--- config.mk ---
export PLATFORM = asap7
export DESIGN_NAME = hdlc_rx_monitor
export DESIGN_NICKNAME = d
export VERILOG_FILES = /design/src/rtl/hdlc_rx_monitor.sv
export SDC_FILE = /design/constraint.sdc
export NUM_CORES = 1
export LEC_CHECK = 0
export ABC_AREA = 1
export BUFFER_PORTS_ARGS = -buffer_cell BUFx2_ASAP7_75t_R
export CAP_MARGIN = 20
export CORE_ASPECT_RATIO = 1.5
export CORE_MARGIN = 0.5
export CORE_UTILIZATION = 40
export CORNER = WC
export DETAILED_ROUTE_END_ITERATION = 8
export HOLD_SLACK_MARGIN = 12.0
export PLACE_DENSITY = 0.68
export SLEW_MARGIN = 20
export SYNTH_ARGS = -nofsm -noshare
export SYNTH_HDL_FRONTEND = slang
export SYNTH_SLANG_ARGS = --single-unit
--- constraint.sdc ---
# times in ps, capacitances in fF
create_clock -name Clk -period 920 [get_ports Clk]
set_clock_uncertainty 15 [all_clocks]
set_input_delay 92 -clock Clk [delete_from_list [all_inputs] [get_ports Clk]]
set_output_delay 92 -clock Clk [all_outputs]
set_load 5 [all_outputs]
--- src/rtl/hdlc_rx_monitor.sv ---
// In-line protocol monitor for the HDLC Rx path: checks flag/abort response latency,
// DataOut stability while the line idles, and idle timeout; reports via sticky flags and counters.
module hdlc_rx_monitor #(
    parameter int unsigned FLAG_LAT     = 2,
    parameter int unsigned ABORT_LAT    = 1,
    parameter int unsigned IDLE_LEN     = 8,
    parameter int unsigned IDLE_TIMEOUT = 100,
    parameter int unsigned CNT_W        = 16
) (
    input  logic             Clk,
    input  logic             Rst,
    input  logic             En,
    input  logic             Rx,
    input  logic             Rx_FlagDetect,
    input  logic             Rx_ValidFrame,
    input  logic             Rx_AbortDetect,
    input  logic             Rx_AbortSignal,
    input  logic [31:0]      DataOut,
    input  logic             ClrErr,
    output logic [3:0]       ErrFlag,
    output logic [CNT_W-1:0] ErrCnt,
    output logic [1:0]       FirstErrCode,
    output logic             FirstErrValid,
    output logic             Idle
);

    localparam int unsigned DATA_W   = 32;
    localparam int unsigned ERR_N    = 4;
    localparam int unsigned OC_W     = $clog2(IDLE_LEN);
    localparam int unsigned TMR_W    = (IDLE_TIMEOUT > 1) ? $clog2(IDLE_TIMEOUT) : 1;
    localparam int unsigned TMR_LAST = (IDLE_TIMEOUT == 0) ? 0 : IDLE_TIMEOUT - 1;
    localparam int unsigned SUM_W    = CNT_W + 3;
    localparam logic [7:0]  FLAG_PAT = 8'h7E;

    localparam logic [0:0] S_HUNT = 1'b0;
    localparam logic [0:0] S_IDLE = 1'b1;

    // Flag / abort latency pipes
    logic [7:0]           sreg_q,       sreg_d;
    logic [FLAG_LAT-1:0]  flag_pipe_q,  flag_pipe_d;
    logic [ABORT_LAT-1:0] abort_pipe_q, abort_pipe_d;
    logic                 flag_hit;
    logic                 abort_hit;

    // Idle FSM
    logic [0:0]           state_q, state_d;
    logic [OC_W-1:0]      ones_q,  ones_d;
    logic [TMR_W-1:0]     timer_q, timer_d;
    logic [DATA_W-1:0]    cap_q,   cap_d;
    logic                 idle_data_err;
    logic                 idle_to_err;

    // Error bookkeeping
    logic [ERR_N-1:0]     err_new;
    logic [ERR_N-1:0]     err_flag_q,    err_flag_d;
    logic [CNT_W-1:0]     err_cnt_q,     err_cnt_d;
    logic [1:0]           first_code_q,  first_code_d;
    logic                 first_valid_q, first_valid_d;
    logic [ERR_N-1:0]     base_flag;
    logic [CNT_W-1:0]     base_cnt;
    logic                 base_valid;
    logic [1:0]           base_code;
    logic [2:0]           err_pop;
    logic [SUM_W-1:0]     cnt_sum;
    logic [1:0]           err_low;

    // Line history and pending-expectation pipes; a hit enters at bit 0 and is checked at the top bit
    always_comb begin
        sreg_d       = {sreg_q[6:0], Rx};
        flag_hit     = (sreg_d == FLAG_PAT);
        abort_hit    = Rx_AbortDetect && Rx_ValidFrame;
        flag_pipe_d  = FLAG_LAT'({flag_pipe_q, flag_hit});
        abort_pipe_d = ABORT_LAT'({abort_pipe_q, abort_hit});
        if (!En) begin
            sreg_d       = '0;
            flag_pipe_d  = '0;
            abort_pipe_d = '0;
        end
    end

    // Idle-watch next-state and per-cycle idle errors
    always_comb begin
        state_d       = state_q;
        ones_d        = ones_q;
        timer_d       = timer_q;
        cap_d         = cap_q;
        idle_data_err = 1'b0;
        idle_to_err   = 1'b0;
        if (!En) begin
            state_d = S_HUNT;
            ones_d  = '0;
            timer_d = '0;
        end else begin
            case (state_q)
                S_HUNT: begin
                    if (Rx) begin
                        if (ones_q == OC_W'(IDLE_LEN - 1)) begin
                            state_d = S_IDLE;
                            cap_d   = DataOut;
                            timer_d = '0;
                        end else begin
                            ones_d = ones_q + OC_W'(1);
                        end
                    end else begin
                        ones_d = '0;
                    end
                end
                S_IDLE: begin
                    if (!Rx) begin
                        state_d = S_HUNT;
                        ones_d  = '0;
                    end else begin
                        if (DataOut != cap_q) begin
                            idle_data_err = 1'b1;
                            cap_d         = DataOut;
                        end
                        if (IDLE_TIMEOUT == 0) begin
                            timer_d = '0;
                        end else if (timer_q == TMR_W'(TMR_LAST)) begin
                            idle_to_err = 1'b1;
                            timer_d     = '0;
                        end else begin
                            timer_d = timer_q + TMR_W'(1);
                        end
                    end
                end
                default: begin
                    state_d = S_HUNT;
                    ones_d  = '0;
                    timer_d = '0;
                end
            endcase
        end
    end

    // Collect new errors; a due expectation fails when its strobe is missing
    always_comb begin
        err_new    = '0;
        err_new[0] = En && flag_pipe_q[FLAG_LAT-1]   && !Rx_FlagDetect;
        err_new[1] = En && abort_pipe_q[ABORT_LAT-1] && !Rx_AbortSignal;
        err_new[2] = idle_data_err;
        err_new[3] = idle_to_err;
    end

    // Clear first, then merge new errors so a same-cycle error survives the clear
    always_comb begin
        base_flag  = ClrErr ? '0 : err_flag_q;
        base_cnt   = ClrErr ? '0 : err_cnt_q;
        base_valid = ClrErr ? 1'b0 : first_valid_q;
        base_code  = ClrErr ? 2'd0 : first_code_q;

        err_pop = {2'b00, err_new[0]} + {2'b00, err_new[1]}
                + {2'b00, err_new[2]} + {2'b00, err_new[3]};
        cnt_sum = {3'b000, base_cnt} + SUM_W'(err_pop);

        if (err_new[0]) begin
            err_low = 2'd0;
        end else if (err_new[1]) begin
            err_low = 2'd1;
        end else if (err_new[2]) begin
            err_low = 2'd2;
        end else begin
            err_low = 2'd3;
        end

        err_flag_d = base_flag | err_new;
        err_cnt_d  = (cnt_sum[SUM_W-1:CNT_W] != '0) ? '1 : cnt_sum[CNT_W-1:0];

        first_valid_d = base_valid;
        first_code_d  = base_code;
        if (!base_valid && (err_new != '0)) begin
            first_valid_d = 1'b1;
            first_code_d  = err_low;
        end
    end

    always_ff @(posedge Clk) begin
        if (!Rst) begin
            sreg_q        <= '0;
            flag_pipe_q   <= '0;
            abort_pipe_q  <= '0;
            state_q       <= S_HUNT;
            ones_q        <= '0;
            timer_q       <= '0;
            cap_q         <= '0;
            err_flag_q    <= '0;
            err_cnt_q     <= '0;
            first_code_q  <= '0;
            first_valid_q <= 1'b0;
        end else begin
            sreg_q        <= sreg_d;
            flag_pipe_q   <= flag_pipe_d;
            abort_pipe_q  <= abort_pipe_d;
            state_q       <= state_d;
            ones_q        <= ones_d;
            timer_q       <= timer_d;
            cap_q         <= cap_d;
            err_flag_q    <= err_flag_d;
            err_cnt_q     <= err_cnt_d;
            first_code_q  <= first_code_d;
            first_valid_q <= first_valid_d;
        end
    end

    assign ErrFlag       = err_flag_q;
    assign ErrCnt        = err_cnt_q;
    assign FirstErrCode  = first_code_q;
    assign FirstErrValid = first_valid_q;
    assign Idle          = (state_q == S_IDLE);

endmodule

==> run metrics, run 1 <==
status=finished clean; initial core utilization=40.7%; M4 routed WL=63 um; max_cap viols=0; area share of the largest cell type after synthesis=32.0%; unrepaired setup endpoints after global routing=no; global route overflow=0; Mapped Area=69.3 um2; Critical Path Source Type=register; Global Route Usage Sum=7.27%; total number of vias=4301; area grow syn2layout=9.26%; Max Freq=1250 MHz; critical path depth in cells=17; Seq/Total Area, Yosys=32.0%; commonest non-fill, non-tap cells in the layout=DFFHQNx1, NAND2x1, BUFx2, INVx1, NOR2x1; hold path start=Rx; share of cells above drive strength 1=33.6%; Inserted Clock Buffers=9; Largest stage delay, worst path=105 ps; CTS tree=done; Final Hold Fails=0; layout net count=625; family with the most delay on the worst path=simple AND/OR/NAND/NOR gates; num rows=59; Worst Hold Endpoint=sreg_q[0]; Post-Syn Instances=553; Syn. warnings=1; crit-path cells=XOR2x1 -> NAND2x1 -> NOR2x1 -> NAND2x1 -> NOR2x2 -> NAND2x2 -> NAND2x1 -> INVx2 -> NOR2x1 -> XOR2x2 -> FAx1 -> FAx1 -> AND3x1 -> INVx1 -> OR4x1 -> OR4x1 -> AOI211x1; Mean Syn Cell Area=0.125 um2; reg-to-reg slack, setup=121 ps; Root Driver=BUFx4; Buffers on Ports=64; Final Slew Violations=0; DRT iter0 DRCs=50; WL M2=418 um; drt pass-1 iters=3; Cell Pwr Density=1960 nW/um2; Worst VDD drop=0.000935 V; Synth Net Count=596; critical path class=reg2reg; Die X=11.7 um; critical path fanouts, max=4; # fillers=858; IO Count=65; Async S/R FF share, synth=0%; crit path capture type=register; Die ar.=201 um2; remaining antenna violation count after routing=0; Final Cycle Share=86.8%; Antenna Cells=0; vias in the first global route=4357; worst hold path class=in2reg; reg-to-reg startpoint=cap_q[19]; Vias/cell=6.11; cell area after placement=73.6 um2; relative slew slack=24.6%; most area-hungry cell type in the Yosys netlist=DFFHQNx1; largest net degree at the start of global routing=34; Slowest cell on crit path=DFFHQNx1; Finished Cell Area=75.7 um2; CTS Buffer Depth=2; Area contributors post-synth=DFFHQNx1, NAND2x1, XOR2x1; endpoints failing setup=0; Post-CTS Repair Setup Buffers=0; DRC=0; most frequent CP cell=NAND2x1; setup tns final=0 ps; H-tree levels=3; first-pass GRT wire length=1.90 mm; Sink Count=76; Post-Route WL=1.15 mm; M3 wire len=621 um; Critical path buffers and inverters=2; Skew-Pair Late Insertion Delay=93 ps; GPL Wtd Cong=0.532; Wirelength per Cell=1.63 um; Core ar.=170 um2; Leakage=925 nW; critical path arrival=848 ps; FF+latch count, synth=76; FF-to-FF path depth=17; dominant synthesized flop cell=DFFHQNx1; Worst-Margin Slew=241 ps; Die Ht=17.1 um; Reg-to-Reg End=ErrCnt[12]; hold path depth=2; commonest non-fill, non-tap cell in the layout=DFFHQNx1; min cycle time layout=799 ps; Worst-path clk slew=37 ps; Yosys cell types=36; CP Data Required Time=969 ps; DP Wirelength=898 um
-- registers in the layout, indices dropped and copies added (netlist names) --
signal,flops
cap_q,32
abort_pipe_q,1
timer_q,7
Idle,1
FirstErrValid,1
ones_q,3
ErrCnt,16
ErrFlag,4
flag_pipe_q,2
sreg_q,7
FirstErrCode,2
-- per-stage QoR --
step                power (mW)  worst slack, ps  hold WS, ps  instances  utilization, %
finish                   0.148              121         22.2        704            44.5
global route             0.152             81.3         16.9        704            44.5
CTS                      0.150              115         19.9        704            44.5
detailed placement      0.0948              105         58.6        687            43.2
global placement        0.0947              112         58.9        687            43.2
floorplan               0.0902              156         56.7        553               -
-- routing by layer --
layer	track usage, %	vias to the layer above	part of all wire (%)
M1	-	1729	-
M2	14.6	2348	36
M3	16.2	181	54
M4	1.51	43	5.5
M5	2.81	0	3.8
M6	0	0	0
M7	0	-	0
-- area by class of cell --
type / count / area (um2) / share of cell area (%)
Timing Repair Buffer: 70 / 5.10 / 6.74
Clock buffer: 13 / 1.79 / 2.37
Inverter: 71 / 3.22 / 4.25
Tap cell: 118 / 3.44 / 4.54
Sequential cell: 76 / 22.2 / 29.3
Multi-Input combinational cell: 354 / 39.9 / 52.6
Clock inverter: 2 / 0.146 / 0.193
-- report_power, final --
group	switching (mW)	total [mW]	internal [mW]	leakage [nW]
registers	0.000120	0.0771	0.0768	191
logic	0.00733	0.0146	0.00652	699
clock network	0.0271	0.0568	0.0296	34.9
-- how the worst max path moves through the flow --
| stage | start | to | slack, ps |
|---|---|---|---|
| final | cap_q[19] | ErrCnt[12] | 121 |
| after global routing | cap_q[5] | ErrCnt[12] | 81 |
| after CTS | cap_q[5] | ErrCnt[12] | 115 |
| after detailed placement | DataOut[5] | ErrCnt[12] | 105 |
| after global placement | DataOut[3] | ErrCnt[12] | 112 |
| after floorplan | cap_q[19] | ErrCnt[14] | 156 |
-- kinds of logic (layout without fill, tap and decap cells) --
logic type | Yosys count | in the layout | share of synthesized area [%]
fa+ha+maj | 2 | 2 | 0.589
xor+xnor | 73 | 73 | 17.6
buf+inv | 123 | 156 | 10.5
compound gates | 85 | 85 | 13.7
simple gates | 194 | 194 | 25.7
flops | 76 | 76 | 32.0
-- cells in the mapped netlist, drive strengths merged, types with 15 or more instances --
master and instances:
XOR2 39, AND2 15, OA211 35, AO21 16
AND3 25, DFFHQN 76, XNOR2 34, NAND2 74
BUF 52, INV 71, AOI21 18, NOR2 61
-- what timing repair did --
item / in CTS / in global routing
hold buffers: 2 / 0
endpoints found under the hold margin: 1 / 0
resized for setup: 0 / 0
No activity file was read; power rests on OpenSTA's default activity.
==> inputs of run 2 (changes only) <==
Settings changed: CORE_MARGIN 0.5 to 0.75.
==> run metrics, run 2 (synthesis results as in run 1) <==
status=finished clean; total number of vias=4244; Die ar.=216 um2; share of cells above drive strength 1=33.6%; Wirelength per Cell=1.63 um; Inserted Clock Buffers=9; Final Slew Violations=0; Slowest cell on crit path=DFFHQNx1; Non-Filler Instances=704; global route overflow=0; largest net degree at the start of global routing=36; final core occ=44.4%; first-pass GRT wire length=1.92 mm; unrepaired setup endpoints after global routing=no; Buffers on Ports=64; Global Route Usage Sum=6.80%; area grow syn2layout=9.00%; Worst-Margin Slew=239 ps; drt pass-1 iters=4; initial core utilization=40.7%; IO Count=65; hold path start=Rx; Final Cycle Share=86.9%; Vias/cell=6.03; critical path arrival=849 ps; WL M2=426 um; endpoints failing setup=0; CTS tree=done; critical path class=reg2reg; crit path capture type=register; max_cap viols=0; Worst-path clk slew=39 ps; placed cell count=686; remaining antenna violation count after routing=0; GPL Wtd Cong=0.565; Root Driver=BUFx4; hold path depth=2; Worst VDD drop=0.000704 V; Final Hold Fails=0; DRT iter0 DRCs=67; Core ar.=170 um2; M3 wire len=624 um; Die Ht=17.6 um; worst hold path class=in2reg; reg-to-reg startpoint=cap_q[0]; Skew-Pair Late Insertion Delay=94 ps; Largest stage delay, worst path=105 ps; min cycle time layout=799 ps; CP Data Required Time=970 ps; Die X=12.2 um; number of flip-flops in the largest register=32; final setup margin=121 ps; critical path fanouts, max=4; Worst Hold Endpoint=sreg_q[0]; DP Wirelength=888 um; FF-to-FF path depth=17; Top reg by flops=cap_q; Reg-to-Reg End=ErrCnt[12]; Post-Route WL=1.15 mm; Cell Pwr Density=1900 nW/um2; reg-to-reg slack, setup=121 ps; relative slew slack=25.3%; num rows=59; layout net count=624; H-tree levels=3; Critical Path Source Type=register; crit-path cells=XOR2x1 -> NAND2x1 -> NOR2x1 -> NAND2x1 -> NOR2x2 -> NAND2x2 -> NAND2x1 -> INVx2 -> NOR2x1 -> XOR2x2 -> FAx1 -> FAx1 -> AND3x1 -> INVx1 -> OR4x1 -> OR4x1 -> AOI211x1; Leakage=922 nW; DRC=0; Sink Count=76; CTS Buffer Depth=2; setup tns final=0 ps; commonest non-fill, non-tap cells in the layout=DFFHQNx1, NAND2x1, BUFx2, INVx1, NOR2x1; commonest non-fill, non-tap cell in the layout=DFFHQNx1; vias in the first global route=4366; hold slack=22.3 ps; Max Freq=1250 MHz; Antenna Cells=0; worst slack, placed=104 ps; M4 routed WL=66 um; most frequent CP cell=NAND2x1
==> run 2: critical path: cells and delay by family (launching register included) <==
family | cells | cell delay, ps
AND/OR/NAND/NOR | 10 | 377
adder cells (fa/ha/maj) | 2 | 106
flip-flops | 1 | 105
XOR/XNOR | 2 | 104
buffers and inverters | 2 | 36
AO/OA/AOI/OAI | 1 | 25
==> run 2: area by class of cell <==
class	instances	area, um2
Tap cell	118	3.44
Multi-Input combinational cell	354	39.9
Clock buffer	12	1.40
Inverter	71	3.22
Timing Repair Buffer	69	5.10
Fill cell	869	94.8
Clock inverter	4	0.365
Sequential cell	76	22.2
==> run 2: power breakdown <==
group / switching (mW) / internal [mW]
logic: 0.00730 / 0.00652
clock network: 0.0283 / 0.0237
registers: 0.000119 / 0.0767
==> run 2: worst max-delay path by stage <==
stage,startpoint,to,slack [ps],depth (start not counted)
final,cap_q[0],ErrCnt[12],121,17
after global routing,cap_q[0],ErrCnt[12],80,17
after CTS,cap_q[0],ErrCnt[12],116,17
after detailed placement,DataOut[3],ErrCnt[12],104,18
after global placement,DataOut[3],ErrCnt[12],108,18
after floorplan,cap_q[19],ErrCnt[14],156,19
==> run 2: per-stage QoR <==
step / power [mW] / cell area, um2
3_5_place_dp: 0.0949 / 73.6
5_1_grt: 0.147 / 75.6
4_1_cts: 0.145 / 75.6
6_report: 0.144 / 75.6
2_1_floorplan: 0.0902 / 69.3
3_3_place_gp: 0.0947 / 73.6
==> run 2: layer usage <==
layer | global-route usage (%) | share of wire (%) | vias to the layer above
M7 | 0 | 0 | -
M6 | 0 | 0 | 0
M5 | 2.05 | 2.9 | 0
M4 | 1.84 | 5.7 | 46
M3 | 15.1 | 54 | 185
M2 | 13.8 | 37 | 2290
M1 | - | - | 1723
==> run 2: timing repair <==
action / in CTS / in global routing
endpoints found under the hold margin: 1 / 0
endpoints found under the setup margin: 0 / 0
hold buffers: 2 / 0
setup buffers: 0 / 0
gates resized for setup: 0 / 0
==> inputs of run 3 (changes only) <==
Clock period 920 ps to 1009 ps, I/O delays scaled along.
==> run metrics, run 3 (synthesis results as in run 1) <==
CTS tree=done; worst hold path class=in2reg; Critical Path Source Type=register; Die X=12.2 um; drt pass-1 iters=2; commonest non-fill, non-tap cells in the layout=DFFHQNx1, NAND2x1, INVx1, BUFx2, NOR2x1; DRT iter0 DRCs=40; reg-to-reg slack, setup=207 ps; Buffers on Ports=64; crit path capture type=register; Slowest cell on crit path=DFFHQNx1; Die Ht=17.6 um; Vias/cell=5.94; setup tns final=0 ps; number of flip-flops in the largest register=32; Sink Count=76; Root Driver=BUFx4; Cell Pwr Density=1840 nW/um2; Core ar.=170 um2; FF-to-FF path depth=17; Worst VDD drop=0.000823 V; total number of vias=4184; Inserted Clock Buffers=9; Worst Hold Endpoint=sreg_q[0]; Final Slew Violations=0; critical path arrival=854 ps; # fillers=871; Antenna Cells=0; largest net degree at the start of global routing=36; relative slew slack=36.2%; Reg-to-Reg End=ErrCnt[12]; critical path class=reg2reg; hold path start=Rx; Max Freq=1250 MHz; most frequent CP cell=NAND2x1; Worst-Margin Slew=204 ps; endpoints failing setup=0; vias in the first global route=4326; Final Hold Fails=0; unrepaired setup endpoints after global routing=no; Skew-Pair Late Insertion Delay=94 ps; num rows=59; global route overflow=0; min cycle time layout=802 ps; commonest non-fill, non-tap cell in the layout=DFFHQNx1; first-pass GRT wire length=1.94 mm; Leakage=932 nW; area grow syn2layout=9.72%; Die ar.=216 um2; status=finished clean; Wirelength per Cell=1.64 um; Final Cycle Share=79.4%; Top reg by flops=cap_q; GPL Wtd Cong=0.564; crit-path cells=XOR2x1 -> NAND2x1 -> NOR2x1 -> NAND2x1 -> NOR2x2 -> NAND2x2 -> NAND2x1 -> INVx2 -> NOR2x1 -> XOR2x2 -> FAx1 -> FAx1 -> AND3x1 -> INVx1 -> OR4x1 -> OR4x1 -> AOI211x1; CTS Buffer Depth=2; H-tree levels=3; post-CTS sizing=0; initial core utilization=40.7%; DRC=0; reg-to-reg startpoint=cap_q[5]; max_cap viols=0; Worst-path clk slew=36 ps; Post-Route WL=1.16 mm; CP Data Required Time=1061 ps; IO Count=65; hold path depth=2; critical path fanouts, max=4; remaining antenna violation count after routing=0; DP Wirelength=890 um; layout net count=625; Largest stage delay, worst path=104 ps; Global Route Usage Sum=6.96%; Post-CTS Repair Setup Buffers=0; share of cells above drive strength 1=33.6%; hold slack=33.5 ps
-- run 3: changes by cell type in the layout (fill, tap and decap cells not counted) --
cell    before  now
BUFx6f       1    0
BUFx2       69   67
BUFx3        0    1
BUFx24       0    1
BUFx4f       0    3
INVx6        1    0
BUFx10       2    3
INVx5        2    1
INVx3        3    2
-- run 3: where the power goes --
part           total, mW  switching, mW  leakage (nW)  internal [mW]
combinational     0.0135        0.00674           700        0.00607
clock             0.0560         0.0242          40.4         0.0317
sequential        0.0703       0.000107           191         0.0700
-- run 3: timing repair --
action / CTS / global route
endpoints found under the setup margin: 0 / 0
hold buffers: 1 / 1
endpoints found under the hold margin: 1 / 1
-- run 3: worst max-delay path, delay by kind of cell (launching register included) --
| kind | cells | cell delay (ps) |
|---|---|---|
| and+or+nand+nor | 10 | 379 |
| adders and majority gates | 2 | 108 |
| AOI/OAI and AO/OA | 1 | 25 |
| xor gates and xnor gates | 2 | 104 |
| DFF | 1 | 104 |
| buffers and inverters | 2 | 37 |
-- run 3: metrics by stage --
step / power (mW) / instances / util [%] / cell area [um2] / setup WS [ps]
floorplan: 0.0823 / 553 / - / 69.3 / 245
global placement: 0.0864 / 685 / 43.2 / 73.5 / 186
detailed placement: 0.0865 / 685 / 43.2 / 73.5 / 179
CTS: 0.141 / 701 / 44.5 / 75.7 / 199
global route: 0.144 / 704 / 44.6 / 76.0 / 168
finish: 0.140 / 704 / 44.6 / 76.0 / 207
-- run 3: final cells by class --
class	instances	area, um2	share of cell area (%)
inverters	71	3.22	4.24
multi-input cells	354	39.9	52.4
repair buffers	70	5.21	6.84
clock inverters	1	0.0729	0.0959
well taps	118	3.44	4.52
flip-flops and latches	76	22.2	29.1
clock buffers	14	2.08	2.74
-- run 3: worst max path at each step --
stage,start,endpoint,slack [ps],cells after the start
2_1_floorplan,cap_q[19],ErrCnt[14],245,19
3_3_place_gp,DataOut[3],ErrCnt[12],186,18
3_5_place_dp,DataOut[5],ErrCnt[12],179,18
4_1_cts,cap_q[5],ErrCnt[12],199,17
5_1_grt,cap_q[5],ErrCnt[12],168,17
6_report,cap_q[5],ErrCnt[12],207,17
-- run 3: layer usage --
layer	wire length, um	share of wire (%)	track usage (%)
M7	0	0	0
M6	0	0	0
M5	34	2.9	2.01
M4	62	5.4	2.19
M3	627	54	15.6
M2	430	37	13.8
